$ cat config.mk
export PLATFORM = ihp-sg13g2
export DESIGN_NAME = pll_lock_supervisor
export DESIGN_NICKNAME = d
export VERILOG_FILES = /design/src/rtl/pll_sup_pkg.sv /design/src/rtl/sync_2ff.sv /design/src/rtl/pll_lock_supervisor.sv
export SDC_FILE = /design/constraint.sdc
export NUM_CORES = 1
export LEC_CHECK = 0
export BUFFER_PORTS_ARGS = -buffer_cell sg13g2_buf_2
export CORE_MARGIN = 24
export CORE_UTILIZATION = 45
export CTS_CLUSTER_SIZE = 8
export DETAILED_ROUTE_END_ITERATION = 8
export PLACE_DENSITY = 0.67
export SLEW_MARGIN = 10
export SYNTH_ARGS = -nofsm -noshare
export SYNTH_HDL_FRONTEND = slang
export SYNTH_HIERARCHICAL = 1
export SYNTH_SLANG_ARGS = --single-unit
$ cat constraint.sdc
create_clock -name refclk -period 1.5 [get_ports refclk]
set_clock_uncertainty 0.15 [all_clocks]
set_input_delay 0 -clock refclk [delete_from_list [all_inputs] [get_ports refclk]]
set_output_delay 0 -clock refclk [all_outputs]
set_load 0.005 [all_outputs]
$ cat src/rtl/pll_sup_pkg.sv
// Shared types and sizing helpers for the PLL lock supervisor.
// The counter width is derived from the longest interval any state must time.
package pll_sup_pkg;

  typedef enum logic [2:0] {
    PLL_RST,
    WAIT_LOCK,
    STABLE,
    SEQ,
    RUN
  } sup_state_t;

  localparam int RELOCK_W = 8;

  // Width of the shared counter: it must hold (longest interval - 1).
  function automatic int cnt_width(input int lock_wait, input int stable_cyc,
                                   input int rst_pulse, input int seq_gap);
    int m;
    m = lock_wait;
    if (stable_cyc > m) m = stable_cyc;
    if (rst_pulse > m) m = rst_pulse;
    if (seq_gap > m) m = seq_gap;
    return (m < 2) ? 1 : $clog2(m);
  endfunction

endpackage

$ cat src/rtl/sync_2ff.sv
// Single-bit two-flop synchroniser with asynchronous active-high reset.
// Shared by any logic that samples a level from a foreign clock domain.
module sync_2ff (
  input  logic clk,
  input  logic rst,
  input  logic d,
  output logic q
);

  logic meta;

  // NOTE: non-blocking assignments keep meta and q as two distinct flops;
  // blocking ones here would collapse the chain into a single stage.
  always_ff @(posedge clk or posedge rst) begin
    if (rst) begin
      meta <= 1'b0;
      q    <= 1'b0;
    end else begin
      meta <= d;
      q    <= meta;
    end
  end

endmodule

$ cat src/rtl/pll_lock_supervisor.sv
// PLL lock supervisor: pulses the PLL reset, qualifies extlock over a stability
// window, releases downstream resets in index order and re-arms on loss/timeout.
module pll_lock_supervisor
  import pll_sup_pkg::*;
#(
  parameter int N_RST      = 2,
  parameter int RST_PULSE  = 16,
  parameter int LOCK_WAIT  = 65536,
  parameter int STABLE_CYC = 1024,
  parameter int SEQ_GAP    = 8
) (
  input  logic                refclk,
  input  logic                reset,
  input  logic                extlock,
  output logic                pll_rst,
  output logic                locked,
  output logic [N_RST-1:0]    rst_out,
  output logic                lock_lost,
  output logic [RELOCK_W-1:0] relock_cnt
);

  localparam int CNT_W = cnt_width(LOCK_WAIT, STABLE_CYC, RST_PULSE, SEQ_GAP);
  localparam int IDX_W = (N_RST > 1) ? $clog2(N_RST) : 1;

  localparam logic [CNT_W-1:0] PULSE_END  = CNT_W'(RST_PULSE - 1);
  localparam logic [CNT_W-1:0] WAIT_END   = CNT_W'(LOCK_WAIT - 1);
  localparam logic [CNT_W-1:0] STABLE_END = CNT_W'(STABLE_CYC - 1);
  localparam logic [CNT_W-1:0] GAP_END    = CNT_W'(SEQ_GAP - 1);
  localparam logic [IDX_W-1:0] IDX_LAST   = IDX_W'(N_RST - 1);
  localparam logic [N_RST-1:0] BIT0       = N_RST'(1);

  sup_state_t       state;
  logic [CNT_W-1:0] cnt;
  logic [IDX_W-1:0] idx;
  logic             armed;
  logic             lock_s;
  logic             lose;
  logic             timeout;
  logic             bump;

  sync_2ff u_lock_sync (
    .clk (refclk),
    .rst (reset),
    .d   (extlock),
    .q   (lock_s)
  );

  // NOTE: every output of this block is assigned on every pass, so no latch
  // can be inferred even as states are added.
  always_comb begin
    lose    = !lock_s && (state == SEQ || state == RUN);
    timeout = !lock_s && (state == WAIT_LOCK) && (cnt == WAIT_END);
    bump    = lose || timeout;
  end

  always_ff @(posedge refclk or posedge reset) begin
    if (reset) begin
      state      <= PLL_RST;
      cnt        <= '0;
      idx        <= '0;
      armed      <= 1'b0;
      pll_rst    <= 1'b1;
      rst_out    <= '1;
      locked     <= 1'b0;
      lock_lost  <= 1'b0;
      relock_cnt <= '0;
    end else begin
      lock_lost <= 1'b0;
      if (bump && relock_cnt != '1) relock_cnt <= relock_cnt + RELOCK_W'(1);

      if (lose) begin
        state     <= PLL_RST;
        cnt       <= '0;
        pll_rst   <= 1'b1;
        rst_out   <= '1;
        locked    <= 1'b0;
        lock_lost <= 1'b1;
      end else begin
        case (state)
          // The first edge after reset release is treated as the state entry.
          PLL_RST: begin
            if (!armed) begin
              armed <= 1'b1;
            end else if (cnt == PULSE_END) begin
              state   <= WAIT_LOCK;
              cnt     <= '0;
              pll_rst <= 1'b0;
            end else begin
              cnt <= cnt + CNT_W'(1);
            end
          end
          WAIT_LOCK: begin
            if (lock_s) begin
              state <= STABLE;
              cnt   <= '0;
            end else if (timeout) begin
              state   <= PLL_RST;
              cnt     <= '0;
              pll_rst <= 1'b1;
            end else begin
              cnt <= cnt + CNT_W'(1);
            end
          end
          STABLE: begin
            if (!lock_s) begin
              state <= WAIT_LOCK;
              cnt   <= '0;
            end else if (cnt == STABLE_END) begin
              state   <= SEQ;
              cnt     <= '0;
              idx     <= '0;
              rst_out <= rst_out & ~BIT0;
            end else begin
              cnt <= cnt + CNT_W'(1);
            end
          end
          SEQ: begin
            if (idx == IDX_LAST) begin
              state  <= RUN;
              cnt    <= '0;
              locked <= 1'b1;
            end else if (cnt == GAP_END) begin
              idx     <= idx + IDX_W'(1);
              cnt     <= '0;
              rst_out <= rst_out & ~(BIT0 << (idx + IDX_W'(1)));
            end else begin
              cnt <= cnt + CNT_W'(1);
            end
          end
          RUN: begin
            locked <= 1'b1;
          end
          default: begin
            state   <= PLL_RST;
            cnt     <= '0;
            pll_rst <= 1'b1;
            rst_out <= '1;
            locked  <= 1'b0;
          end
        endcase
      end
    end
  end

endmodule
# Word-level counts from Yosys, hierarchy flattened
# Cells that the tools add are included.
[totals]
ram_bits = 0
latchBits = 0
ff_bits = 36
memories = 0
elab_cells = 106
romBits = 0
[op_classes]
addsub = 3
bitwise_logic = 3
n_lt_le_gt_ge = 0
n_shift = 1
mux = 40
eq_ne = 27
n_reduce_logical = 20
div_mod_pow = 0
multipliers = 0
[ops]
columns = ["operator", "count"]
rows = [
  ["two-way mux 16 bit", 9],
  ["case mux 16 bit (5 select lines)", 1],
  ["two-way mux 3 bit", 8],
  ["!= test 3 bit (second input constant)", 7],
  ["adder 16 x 1 -> 16 bit (second input constant)", 1],
  ["== test 16 x 10 -> 1 bit (second input constant)", 1],
  ["== test 16 bit (second input constant)", 1],
  ["== test 16 x 3 -> 1 bit (second input constant)", 1],
  ["== test 16 x 4 -> 1 bit (second input constant)", 1],
  ["case mux 3 bit (5 select lines)", 1],
  ["two-way mux 1 bit", 14],
  ["AND reduction 5 bit", 2],
  ["OR reduction 3 bit", 3],
  ["adder 8 x 1 -> 8 bit (second input constant)", 1],
  ["!= test 2 x 1 -> 1 bit (second input constant)", 4],
  ["!= test 8 bit (second input constant)", 1],
  ["AND reduction 4 bit", 2],
  ["== test 3 x 2 -> 1 bit (second input constant)", 2],
  ["two-way mux 2 bit", 3],
  ["!= test 2 bit (second input constant)", 3],
  ["!= test 3 x 2 -> 1 bit (second input constant)", 2],
  ["case mux 1 bit (3 select lines)", 2],
  ["case mux 2 bit (3 select lines)", 1],
  ["AND reduction 2 bit", 3],
  ["other kinds (16)", 20],
]

# Longest topological paths before layout
# Gate-level depths: netlist of run 1.
[depth]
ltp_word = 8
depth_mapped = 8
depth_no_buf = 5

# By module
# Netlist of run 1, hierarchy kept.
[modules_own_cells]
columns = ["module", "instances", "cells_each", "area_per_inst_um2"]
rows = [
  ["pll_lock_supervisor", 1, 234, 3668.5],
  ["sync_2ff", 1, 3, 105.2],
]

# Worst setup path after synthesis of run 1
# No wires, ideal clock.
[synth_timing]
path_type = "register to register"
startpoint = "register state[0]"
endpoint = "register relock_cnt[5]"
arrival_ns = 0.999
period_less_slack_ns = 1.270
path_stages_with_launch = 7
required_ns = 1.228
setup_slack_ns = 0.230
path_cell_list = "dfrbpq_1 > buf_16 > nor2b_1 > and4_1 > a22oi_1 > nor3_2 > mux2_1"
[synth_via]
elab_chain_cells = 5
[synth_lines]
columns = ["item", "line_no", "rtl"]
rows = [
  ["from (decl)", "pll_lock_supervisor.sv:32", "sup_state_t state;"],
  ["from (signal assigned)", "pll_lock_supervisor.sv:58", "state <= PLL_RST;"],
  ["from (signal assigned)", "pll_lock_supervisor.sv:72", "state <= PLL_RST;"],
  ["from (signal assigned)", "pll_lock_supervisor.sv:85", "state <= WAIT_LOCK;"],
  ["== test 3 x 2 -> 1 bit (tied with other cells)", "pll_lock_supervisor.sv:51", "lose = !lock_s && (state == SEQ || state == RUN);"],
  ["logical OR 1 bit / logical AND 1 bit (equally long branches)", "pll_lock_supervisor.sv:51, pll_lock_supervisor.sv:52", ""],
  ["logical AND 1 bit, on equally long branches", "pll_lock_supervisor.sv:51, pll_lock_supervisor.sv:52", ""],
  ["logical OR 1 bit *", "pll_lock_supervisor.sv:53", "bump = lose || timeout;"],
  ["logical AND 1 bit *", "pll_lock_supervisor.sv:69", "if (bump && relock_cnt != '1) relock_cnt <= relock_cnt + RELOCK_W'(1);"],
  ["to (signal assigned)", "pll_lock_supervisor.sv:69", ""],
  ["to (decl)", "pll_lock_supervisor.sv:19", "output logic [RELOCK_W-1:0] relock_cnt"],
]
# Mark *: on every way between the ends. The rest lies on a longest branch, timed or not.
# A chain may end at the register's enable or synchronous reset.

# Worst setup path after layout of run 1
[layout_timing]
startpoint = "register cnt[8]"
endpoint = "register relock_cnt[5]"
[layout_via]
elab_chain_cells = 4
[layout_lines]
columns = ["item", "line_no", "rtl"]
rows = [
  ["from (decl)", "pll_lock_supervisor.sv:33", "logic [CNT_W-1:0] cnt;"],
  ["from (signal assigned)", "pll_lock_supervisor.sv:89", "cnt <= cnt + CNT_W'(1);"],
  ["from (signal assigned)", "pll_lock_supervisor.sv:101", "cnt <= cnt + CNT_W'(1);"],
  ["from (signal assigned)", "pll_lock_supervisor.sv:114", "cnt <= cnt + CNT_W'(1);"],
  ["== test 16 bit", "pll_lock_supervisor.sv:52", "timeout = !lock_s && (state == WAIT_LOCK) && (cnt == WAIT_END);"],
  ["logical AND 1 bit", "pll_lock_supervisor.sv:52", ""],
  ["logical OR 1 bit", "pll_lock_supervisor.sv:53", ""],
  ["logical AND 1 bit", "pll_lock_supervisor.sv:69", ""],
]
# No other way between the ends.

==> impl_metrics.toml, run 1 <==
[layout]
fill_cells = 469
diodes = 0
nets = 289
drive_gt1_share_pct = 15.3
ff_latch_area_sq_um = 1770
layout-area-overhead-vs-synth_pct = 11.1
layout_commonest_cell = "dfrbpq_1"
multi_input_area_sq_um = 1730
final_cell_mix = "dfrbpq_1, nand2_1, inv_1, o21ai_1, buf_2"

[critical_path]
cp-start-kind = "flop"
r2r_end = "relock_cnt[5]$_DFFE_PP0P_"
crit_fanout = 8
critPathKind = "flop to flop"
cp.required_ns = 1.46
ff2ff_setup_slack_ns = 0.09
r2r_cells = 6
crit_path_end_kind = "flop"
rr_startpoint = "cnt[8]$_DFFE_PP0P_"
crit_arrival_ns = 1.37

[min_path]
min_from = "u_lock_sync/meta$_DFF_PP0_"
hold_depth = 0
hold_path_class = "flop to flop"
hold-path-endpoint = "u_lock_sync/q$_DFF_PP0_"

[power_and_ir_drop]
clock_power_share_pct = 18.0
power_frac_seq_pct = 61.3
swShare_pct = 23.7
ir_drop_mv = 5.17
power_leakage_nw = 250
p_total_w = 0.00252
switching_power_w = 0.000598
p_int_w = 0.00193
p_comb_share_pct = 20.7
p_per_area_nw_per_um2 = 602

[floorplanning]
start_util_pct = 47.6
nWellTaps = 0
die_h_um = 140
num_rows = 23
floorplan.die_area_sq_um = 19500
num_io_pins = 16
die_width_um = 140
core_area_sq_um = 7930

[route]
wl_metal2_um = 3560
dr_wl_metal4_um = 53
avgRoutedWirePerCell_um = 22.5
drc = 0
wl_metal3_um = 2870
wirelength_um = 6480
drtAntennaViolNets = 0
drtPass1Iterations = 4
via_count = 1786
dr.first_iter.drc_count = 131
avgViaCountPerCell = 6.20

[sta]
setup_ws_ns = 0.0943
relSlewSlack_pct = 90.3
holdWs_ns = 0.0459
finalSetupViolations = 0
tightestPinTransition_ns = 0.244
drv_fanout = 0
finalHoldViolations = 0
fin_crit_ns = 1.41
fin_setup_tns_ns = 0
timing.final.crit_share_pct = 93.7
rsz0062_at_grt = "false"
fmax_mhz = 711
slew_viol_final = 0

[clock_tree]
cts_made_buffers = 9
clock_sinks = 36
cts-root-buf = "buf_4"
cts.htree.levels = 3
clock_latency_ns = 0.23
clock_path_buffers = 2
cts_tree = "done"
clkTransAtPathRegs_ns = 0.04

[placed_design]
post-place-ws_ns = 0.0911
port_buffers = 15
hpwl_um = 4820
gp_congestion = 0.481

[global_route]
overflow = 0
gr-usage-all-layers_pct = 4.99
grt_pass1_vias = 1857
antenna_found_initial = 0
grt_pass1_wl_um = 11100
grt_max_degree = 9

[yosys]
synth_fp_nets = 240
synth_seq_area_share_pct = 46.7
synthFlopType = "dfrbpq_1"
ys_warn_count = 4
ys_seq_elements = 36
ys_types = 35
synth.cell_area_sq_um = 3770
synth_area_per_cell_sq_um = 15.9
synthCells = 237

[run_status]
outcome = "finished, final reports clean"

[run]
maxCapViolations = 0
layer usage:
layer   vias to the layer above  part of all wire [%]  global-route usage [%]
Metal4                        0                  0.82                       0
Metal5                        -                     0                       0
Metal2                      810                    55                    13.0
Metal3                       16                    44                    7.61
Metal1                      960                     -                       -
cells in the mapped netlist, types with 2 or more instances:
cell type | instances | area share (%)
nand4_1 | 11 | 3.2
and3_1 | 2 | 0.67
a21o_1 | 11 | 3.7
inv_1 | 20 | 2.9
a21oi_1 | 11 | 2.6
nor3_1 | 7 | 1.7
nand2b_1 | 5 | 1.2
buf_8 | 2 | 1.3
a22oi_1 | 5 | 1.4
dfrbpq_1 | 36 | 47
or4_1 | 4 | 1.5
and2_1 | 9 | 2.2
o21ai_1 | 24 | 5.8
buf_2 | 5 | 1.2
nor2b_1 | 7 | 1.7
nand3_1 | 8 | 1.9
nor4_1 | 3 | 0.87
and4_1 | 5 | 1.9
nand2_1 | 24 | 4.6
inv_2 | 3 | 0.58
nor2_1 | 7 | 1.3
xnor2_1 | 3 | 1.2
a221oi_1 | 2 | 0.77
nand3b_1 | 5 | 1.7
mux2_1 | 5 | 2.4
or2_1 | 4 | 0.96
power groups by stage:
stage               sequential (W)  clock (W)  combinational (W)
finish                     0.00155   0.000453           0.000523
global route               0.00156   0.000519           0.000590
CTS                        0.00155   0.000471           0.000516
detailed placement         0.00156          0           0.000510
global placement           0.00156          0           0.000505
floorplan                  0.00154          0           0.000432
through the flow:
step | utilization [%] | cell area (sq um) | instances
after floorplan | - | 3770 | 237
after global placement | 50.2 | 3980 | 272
after detailed placement | 50.2 | 3980 | 272
after CTS | 52.5 | 4160 | 287
after global routing | 52.9 | 4190 | 288
final | 52.9 | 4190 | 288
critical path, cell delays in order (launching register included):
cell and delay, ns:
dfrbpq_1 0.23, and4_1 0.19, and3_2 0.21, a22oi_1 0.10
buf_4 0.12, nor3_2 0.11, mux2_1 0.18
layout make-up:
| class | count | share of cell area, % |
|---|---|---|
| flip-flops and latches | 36 | 42.1 |
| multi-input cells | 168 | 41.2 |
| repair buffers | 48 | 9.91 |
| clock buffers | 9 | 3.12 |
| inverters | 23 | 3.12 |
| clock inverters | 4 | 0.519 |
how the worst max path moves through the flow:
| stage | from | to | slack, ns | cells after the start |
|---|---|---|---|---|
| finish | cnt[8]$_DFFE_PP0P_ | relock_cnt[5]$_DFFE_PP0P_ | 0.09 | 6 |
| global route | state[1]$_DFFE_PP0P_ | cnt[9]$_DFFE_PP0P_ | 0.005 | 7 |
| CTS | cnt[0]$_DFFE_PP0P_ | relock_cnt[5]$_DFFE_PP0P_ | 0.06 | 5 |
| detailed placement | cnt[8]$_DFFE_PP0P_ | relock_cnt[5]$_DFFE_PP0P_ | 0.09 | 5 |
| global placement | cnt[14]$_DFFE_PP0P_ | idx$_DFFE_PP0P_ | 0.08 | 5 |
| floorplan | state[0]$_DFFE_PP0P_ | relock_cnt[5]$_DFFE_PP0P_ | 0.23 | 6 |
cells by family after synthesis:
group | count (synthesis) | share of synthesized area [%]
and+or+nand+nor | 107 | 27.7
AOI/OAI and AO/OA | 53 | 14.3
DFF | 36 | 46.7
buffers and inverters | 33 | 7.69
muxes | 5 | 2.40
xor gates and xnor gates | 3 | 1.15
what timing repair did:
item | CTS | global route
hold endpoints to repair | 4 | 0
endpoints found under the setup margin | 0 | 5
setup buffers | 0 | 1
gates resized for setup | 0 | 5
hold buffers | 2 | 0
state kept, by name, summed over array words and instances (netlist names):
| name | cells |
|---|---|
| u_lock_sync/meta | 1 |
| relock_cnt | 8 |
| lock_lost | 1 |
| rst_out | 2 |
| locked | 1 |
| cnt | 16 |
| pll_rst | 1 |
| idx | 1 |
| state | 3 |
| u_lock_sync/q | 1 |
| armed | 1 |
Note: power is estimated with default switching activity, not from simulation.
==> inputs of run 2 (changes only) <==
--- a/config.mk
+++ b/config.mk
@@ -16,3 +16,4 @@
 export SYNTH_HDL_FRONTEND = slang
 export SYNTH_HIERARCHICAL = 1
 export SYNTH_SLANG_ARGS = --single-unit
+export TNS_END_PERCENT = 50
==> constraint.sdc (replaced) <==
create_clock -name refclk -period 1.6 [get_ports refclk]
set_clock_uncertainty 0.15 [all_clocks]
set_input_delay 0 -clock refclk [delete_from_list [all_inputs] [get_ports refclk]]
set_output_delay 0 -clock refclk [all_outputs]
set_load 0.005 [all_outputs]
==> impl_metrics.toml, run 2 (synthesized netlist as in run 1, its figures left out) <==
[run_status]
outcome = "finished, final reports clean"

[route]
dr.first_iter.drc_count = 140
avgRoutedWirePerCell_um = 23.9
via_count = 1812
drc = 0
wirelength_um = 6640
dr_wl_metal4_um = 113
drtAntennaViolNets = 0
drtPass1Iterations = 4
avgViaCountPerCell = 6.52
wl_metal2_um = 3700
wl_metal3_um = 2810

[placed_design]
post-place-ws_ns = 0.109
dp.cells = 263
hpwl_um = 4920
gp_congestion = 0.479
port_buffers = 15

[layout]
largest_register_ffs = 16
max_flop_register = "cnt"
diodes = 0
nets = 279
drive_gt1_share_pct = 13.3
layout-area-overhead-vs-synth_pct = 8.51
final_cell_mix = "dfrbpq_1, nand2_1, inv_1, o21ai_1"
top_regs = "cnt: 16 flops, relock_cnt: 8 flops, state: 3 flops"
layout_commonest_cell = "dfrbpq_1"
fill_cells = 462
finalNonFillerCells = 278

[floorplanning]
die_width_um = 140
floorplan.die_area_sq_um = 19500
num_io_pins = 16
nWellTaps = 0
die_h_um = 140
num_rows = 23
core_area_sq_um = 7930
start_util_pct = 47.6

[power_and_ir_drop]
clock_power_share_pct = 18.4
p_per_area_nw_per_um2 = 576
ir_drop_mv = 4.24
power_frac_seq_pct = 61.4
p_comb_share_pct = 20.1
p_total_w = 0.00236
p_int_w = 0.00179
swShare_pct = 24.2
power_leakage_nw = 256
switching_power_w = 0.000571

[min_path]
hold_path_class = "flop to flop"

[sta]
tightestPinTransition_ns = 0.305
drv_fanout = 0
rsz0062_at_grt = "false"
fmax_mhz = 675
relSlewSlack_pct = 87.8
finalSetupViolations = 0
timing.final.crit_share_pct = 92.5
setup_ws_ns = 0.119
finalHoldViolations = 0
fin_crit_ns = 1.48
slew_viol_final = 0
fin_setup_tns_ns = 0

[clock_tree]
cts-root-buf = "buf_4"
clock_sinks = 36
cts.htree.levels = 3
cts_tree = "done"
clock_latency_ns = 0.23
cts_made_buffers = 9
clock_path_buffers = 2
clkTransAtPathRegs_ns = 0.04

[critical_path]
cp.required_ns = 1.55
cp-start-kind = "flop"
crit_arrival_ns = 1.43
crit_family = "compound AO/OA/AOI/OAI gates"
critPathKind = "flop to flop"
crit_chain = "nand2b_1 -> a221oi_1 -> buf_1 -> buf_1 -> nor2b_1 -> o21ai_1 -> o21ai_1"
path_buf_inv = 2
crit_fanout = 7
max_stage_delay_ns = 0.24
crit_path_end_kind = "flop"
worst_path_max_delay_cell = "dfrbpq_1"

[global_route]
grt_pass1_wl_um = 10900
overflow = 0
antenna_found_initial = 0
grt_max_degree = 9
grt_pass1_vias = 1759
gr-usage-all-layers_pct = 4.98

[run]
maxCapViolations = 0
run 2: changes by cell type in the layout (fill, tap and decap cells not counted):
cell,change
nor3_2,-1
buf_4,-1
buf_1,-4
nor3_1,+1
buf_2,-5
and4_1,-1
dfrbpq_1,+1
dfrbpq_2,-1
and4_2,+1
run 2: power by group through the flow:
stage                     Combinational [W]  Clock (W)  Sequential (W)
after global routing               0.000535   0.000493         0.00146
after floorplan                    0.000405          0         0.00145
after CTS                          0.000474   0.000450         0.00145
final                              0.000475   0.000435         0.00145
after detailed placement           0.000463          0         0.00147
after global placement             0.000459          0         0.00146
run 2: worst paths after layout:
| path | from | to | slack [ns] | cells past startpoint |
|---|---|---|---|---|
| setup / recovery | state[1]$_DFFE_PP0P_ | cnt[1]$_DFFE_PP0P_ | 0.12 | 7 |
| hold / removal | u_lock_sync/meta$_DFF_PP0_ | u_lock_sync/q$_DFF_PP0_ | 0.04 | 0 |
| setup reg to reg | state[1]$_DFFE_PP0P_ | cnt[1]$_DFFE_PP0P_ | 0.12 | 7 |
| hold reg to reg | u_lock_sync/meta$_DFF_PP0_ | u_lock_sync/q$_DFF_PP0_ | 0.04 | 0 |
| max in group asynchronous | reset | state[2]$_DFFE_PP0P_ | 0.61 | 4 |
| min in group asynchronous | reset | u_lock_sync/q$_DFF_PP0_ | 0.20 | 3 |
run 2: per-layer routing:
metal | global-route usage [%] | share of wire (%) | up-vias
Metal5 | 0 | 0.20 | -
Metal4 | 0 | 1.7 | 2
Metal3 | 7.14 | 42 | 30
Metal2 | 13.5 | 56 | 843
Metal1 | - | - | 937
run 2: repair_timing:
action,CTS,global route
hold endpoints to repair,3,0
setup buffers,0,0
resized for setup,0,1
endpoints found under the setup margin,0,2
hold buffers,2,0
run 2: area by class of cell:
class                   instances  area [sq um]  area share [%]
multi-input cells             168          1720            42.0
repair buffers                 38           327            7.98
clock inverters                 4          21.8           0.532
clock buffers                   9           131            3.19
flip-flops and latches         36          1760            43.1
inverters                      23           131            3.19
run 2: worst register-to-register path, stage delays in order, from the launching register on:
cell,delay [ns]
dfrbpq_1,0.24
nand2b_1,0.10
a221oi_1,0.24
buf_1,0.19
buf_1,0.17
nor2b_1,0.14
o21ai_1,0.07
o21ai_1,0.05
run 2: metrics by stage:
step                      area (sq um)  util, %  hold WS, ns
after CTS                         4090     51.6       0.0453
after global placement            3910     49.3      -0.0577
final                             4100     51.6       0.0447
after global routing              4100     51.6       0.0435
after detailed placement          3910     49.3      -0.0584
after floorplan                   3770        -       -0.118
==> inputs of run 3 (changes only) <==
--- a/config.mk
+++ b/config.mk
@@ -5,7 +5,7 @@
 export SDC_FILE = /design/constraint.sdc
 export NUM_CORES = 1
 export LEC_CHECK = 0
-export BUFFER_PORTS_ARGS = -buffer_cell sg13g2_buf_2
+export BUFFER_PORTS_ARGS = -buffer_cell sg13g2_buf_4
 export CORE_MARGIN = 24
 export CORE_UTILIZATION = 45
 export CTS_CLUSTER_SIZE = 8
==> impl_metrics.toml, run 3 (synthesized netlist as in run 1, its figures left out) <==
[run_status]
outcome = "finished, final reports clean"

[global_route]
grt_pass1_vias = 1797
antenna_found_initial = 0
overflow = 0
grt-busiest-layer = "Metal2"
grt_pass1_wl_um = 10800
grt_use_metal4_pct = 0.0237
grt_max_degree = 9
grt_use_metal3_pct = 6.94
gr-usage-all-layers_pct = 4.88
grtUsagemetal2_pct = 13.3

[run]
maxCapViolations = 0

[clock_tree]
cts_tree = "done"
cts_made_buffers = 9
clock_latency_ns = 0.23
cts.htree.levels = 3
clock_sinks = 36
cts-root-buf = "buf_4"
clock_path_buffers = 2
clkTransAtPathRegs_ns = 0.04
cts_setup_buffers = 0

[floorplanning]
num_rows = 23
start_util_pct = 47.6
core_area_sq_um = 7930
floorplan.die_area_sq_um = 19500
num_io_pins = 16
die_h_um = 140
die_width_um = 140
nWellTaps = 0

[critical_path]
crit_arrival_ns = 1.41
crit_fanout = 7
crit_path_end_kind = "flop"
critPathKind = "flop to flop"
cp.required_ns = 1.57
r2r_cells = 5
cp-start-kind = "flop"

[sta]
finalSetupViolations = 0
fin_setup_tns_ns = 0
finalHoldViolations = 0
rsz0062_at_grt = "false"
relSlewSlack_pct = 88.3
fmax_mhz = 694
fin_crit_ns = 1.44
tightestPinTransition_ns = 0.293
drv_fanout = 0
timing.final.crit_share_pct = 90.0
slew_viol_final = 0

[layout]
final_cell_mix = "dfrbpq_1, buf_4, nand2_1, inv_1, o21ai_1"
largest_register_ffs = 16
drive_gt1_share_pct = 13.6
nets = 281
max_flop_register = "cnt"
top_regs = "cnt: 16 flops, relock_cnt: 8 flops, state: 3 flops"
finalNonFillerCells = 280
layout-area-overhead-vs-synth_pct = 11.2
layout_commonest_cell = "dfrbpq_1"
diodes = 0

[min_path]
hold_path_class = "flop to flop"
hold_depth = 0

[route]
drc = 0
drtAntennaViolNets = 0
drtPass1Iterations = 4
via_count = 1778
dr.first_iter.drc_count = 147
avgViaCountPerCell = 6.35
wirelength_um = 6420
avgRoutedWirePerCell_um = 22.9

[power_and_ir_drop]
p_per_area_nw_per_um2 = 563
ir_drop_mv = 3.07
power_leakage_nw = 253

[placed_design]
gp_congestion = 0.481
port_buffers = 15
dp.cells = 265
hpwl_um = 4840
==> run 3: cell types whose count changed in the layout (fill, tap and decap cells not counted) <==
cell / previous run / this run
and4_1: 4 / 5
and4_2: 1 / 0
buf_2: 18 / 4
buf_4: 9 / 25
==> run 3: per-layer routing <==
| metal | wire length, um | vias up |
|---|---|---|
| Metal4 | 238 | 0 |
| Metal5 | 0 | - |
| Metal3 | 2790 | 41 |
| Metal1 | - | 944 |
| Metal2 | 3390 | 793 |
==> run 3: critical path: stages, from the launching register on <==
cell	delay, ns
dfrbpq_1	0.24
and4_1	0.23
and3_2	0.21
a22oi_1	0.20
nor3_2	0.14
mux2_1	0.18
==> run 3: final timing paths <==
check,from,endpoint,slack (ns)
setup / recovery,cnt[0]$_DFFE_PP0P_,relock_cnt[5]$_DFFE_PP0P_,0.16
hold / removal,u_lock_sync/meta$_DFF_PP0_,u_lock_sync/q$_DFF_PP0_,0.04
setup reg to reg,cnt[0]$_DFFE_PP0P_,relock_cnt[5]$_DFFE_PP0P_,0.16
hold reg to reg,u_lock_sync/meta$_DFF_PP0_,u_lock_sync/q$_DFF_PP0_,0.04
max in group asynchronous,reset,cnt[12]$_DFFE_PP0P_,0.53
min in group asynchronous,reset,u_lock_sync/q$_DFF_PP0_,0.20
==> run 3: what timing repair did <==
item,4_1_cts,5_1_grt
resized for setup,0,1
hold buffers,2,0
hold endpoints to repair,3,0
endpoints found under the setup margin,0,1
==> run 3: where the power goes <==
part / internal [W] / switching [W] / total [W]
clock network: 0.000213 / 0.000216 / 0.000430
registers: 0.00137 / 0.0000885 / 0.00146
logic: 0.000219 / 0.000259 / 0.000479
==> run 3: cell type report <==
type / count / area, sq um
inverter: 23 / 131
fill: 456 / 3730
timing repair buffer: 40 / 432
multi-input combinational: 168 / 1720
clock inverter: 4 / 21.8
sequential: 36 / 1760
clock buffer: 9 / 131
==> run 3: through the flow <==
stage                     utilization [%]  total power (W)  area (sq um)  setup slack [ns]  hold WS [ns]
after floorplan                         -          0.00185          3770             0.330        -0.118
after global placement               50.6          0.00194          4010             0.162       -0.0570
after detailed placement             50.6          0.00194          4010             0.150       -0.0575
after CTS                            52.9          0.00238          4200             0.149        0.0447
after global routing                 53.0          0.00249          4200            0.0420        0.0547
final                                53.0          0.00237          4200             0.159        0.0439
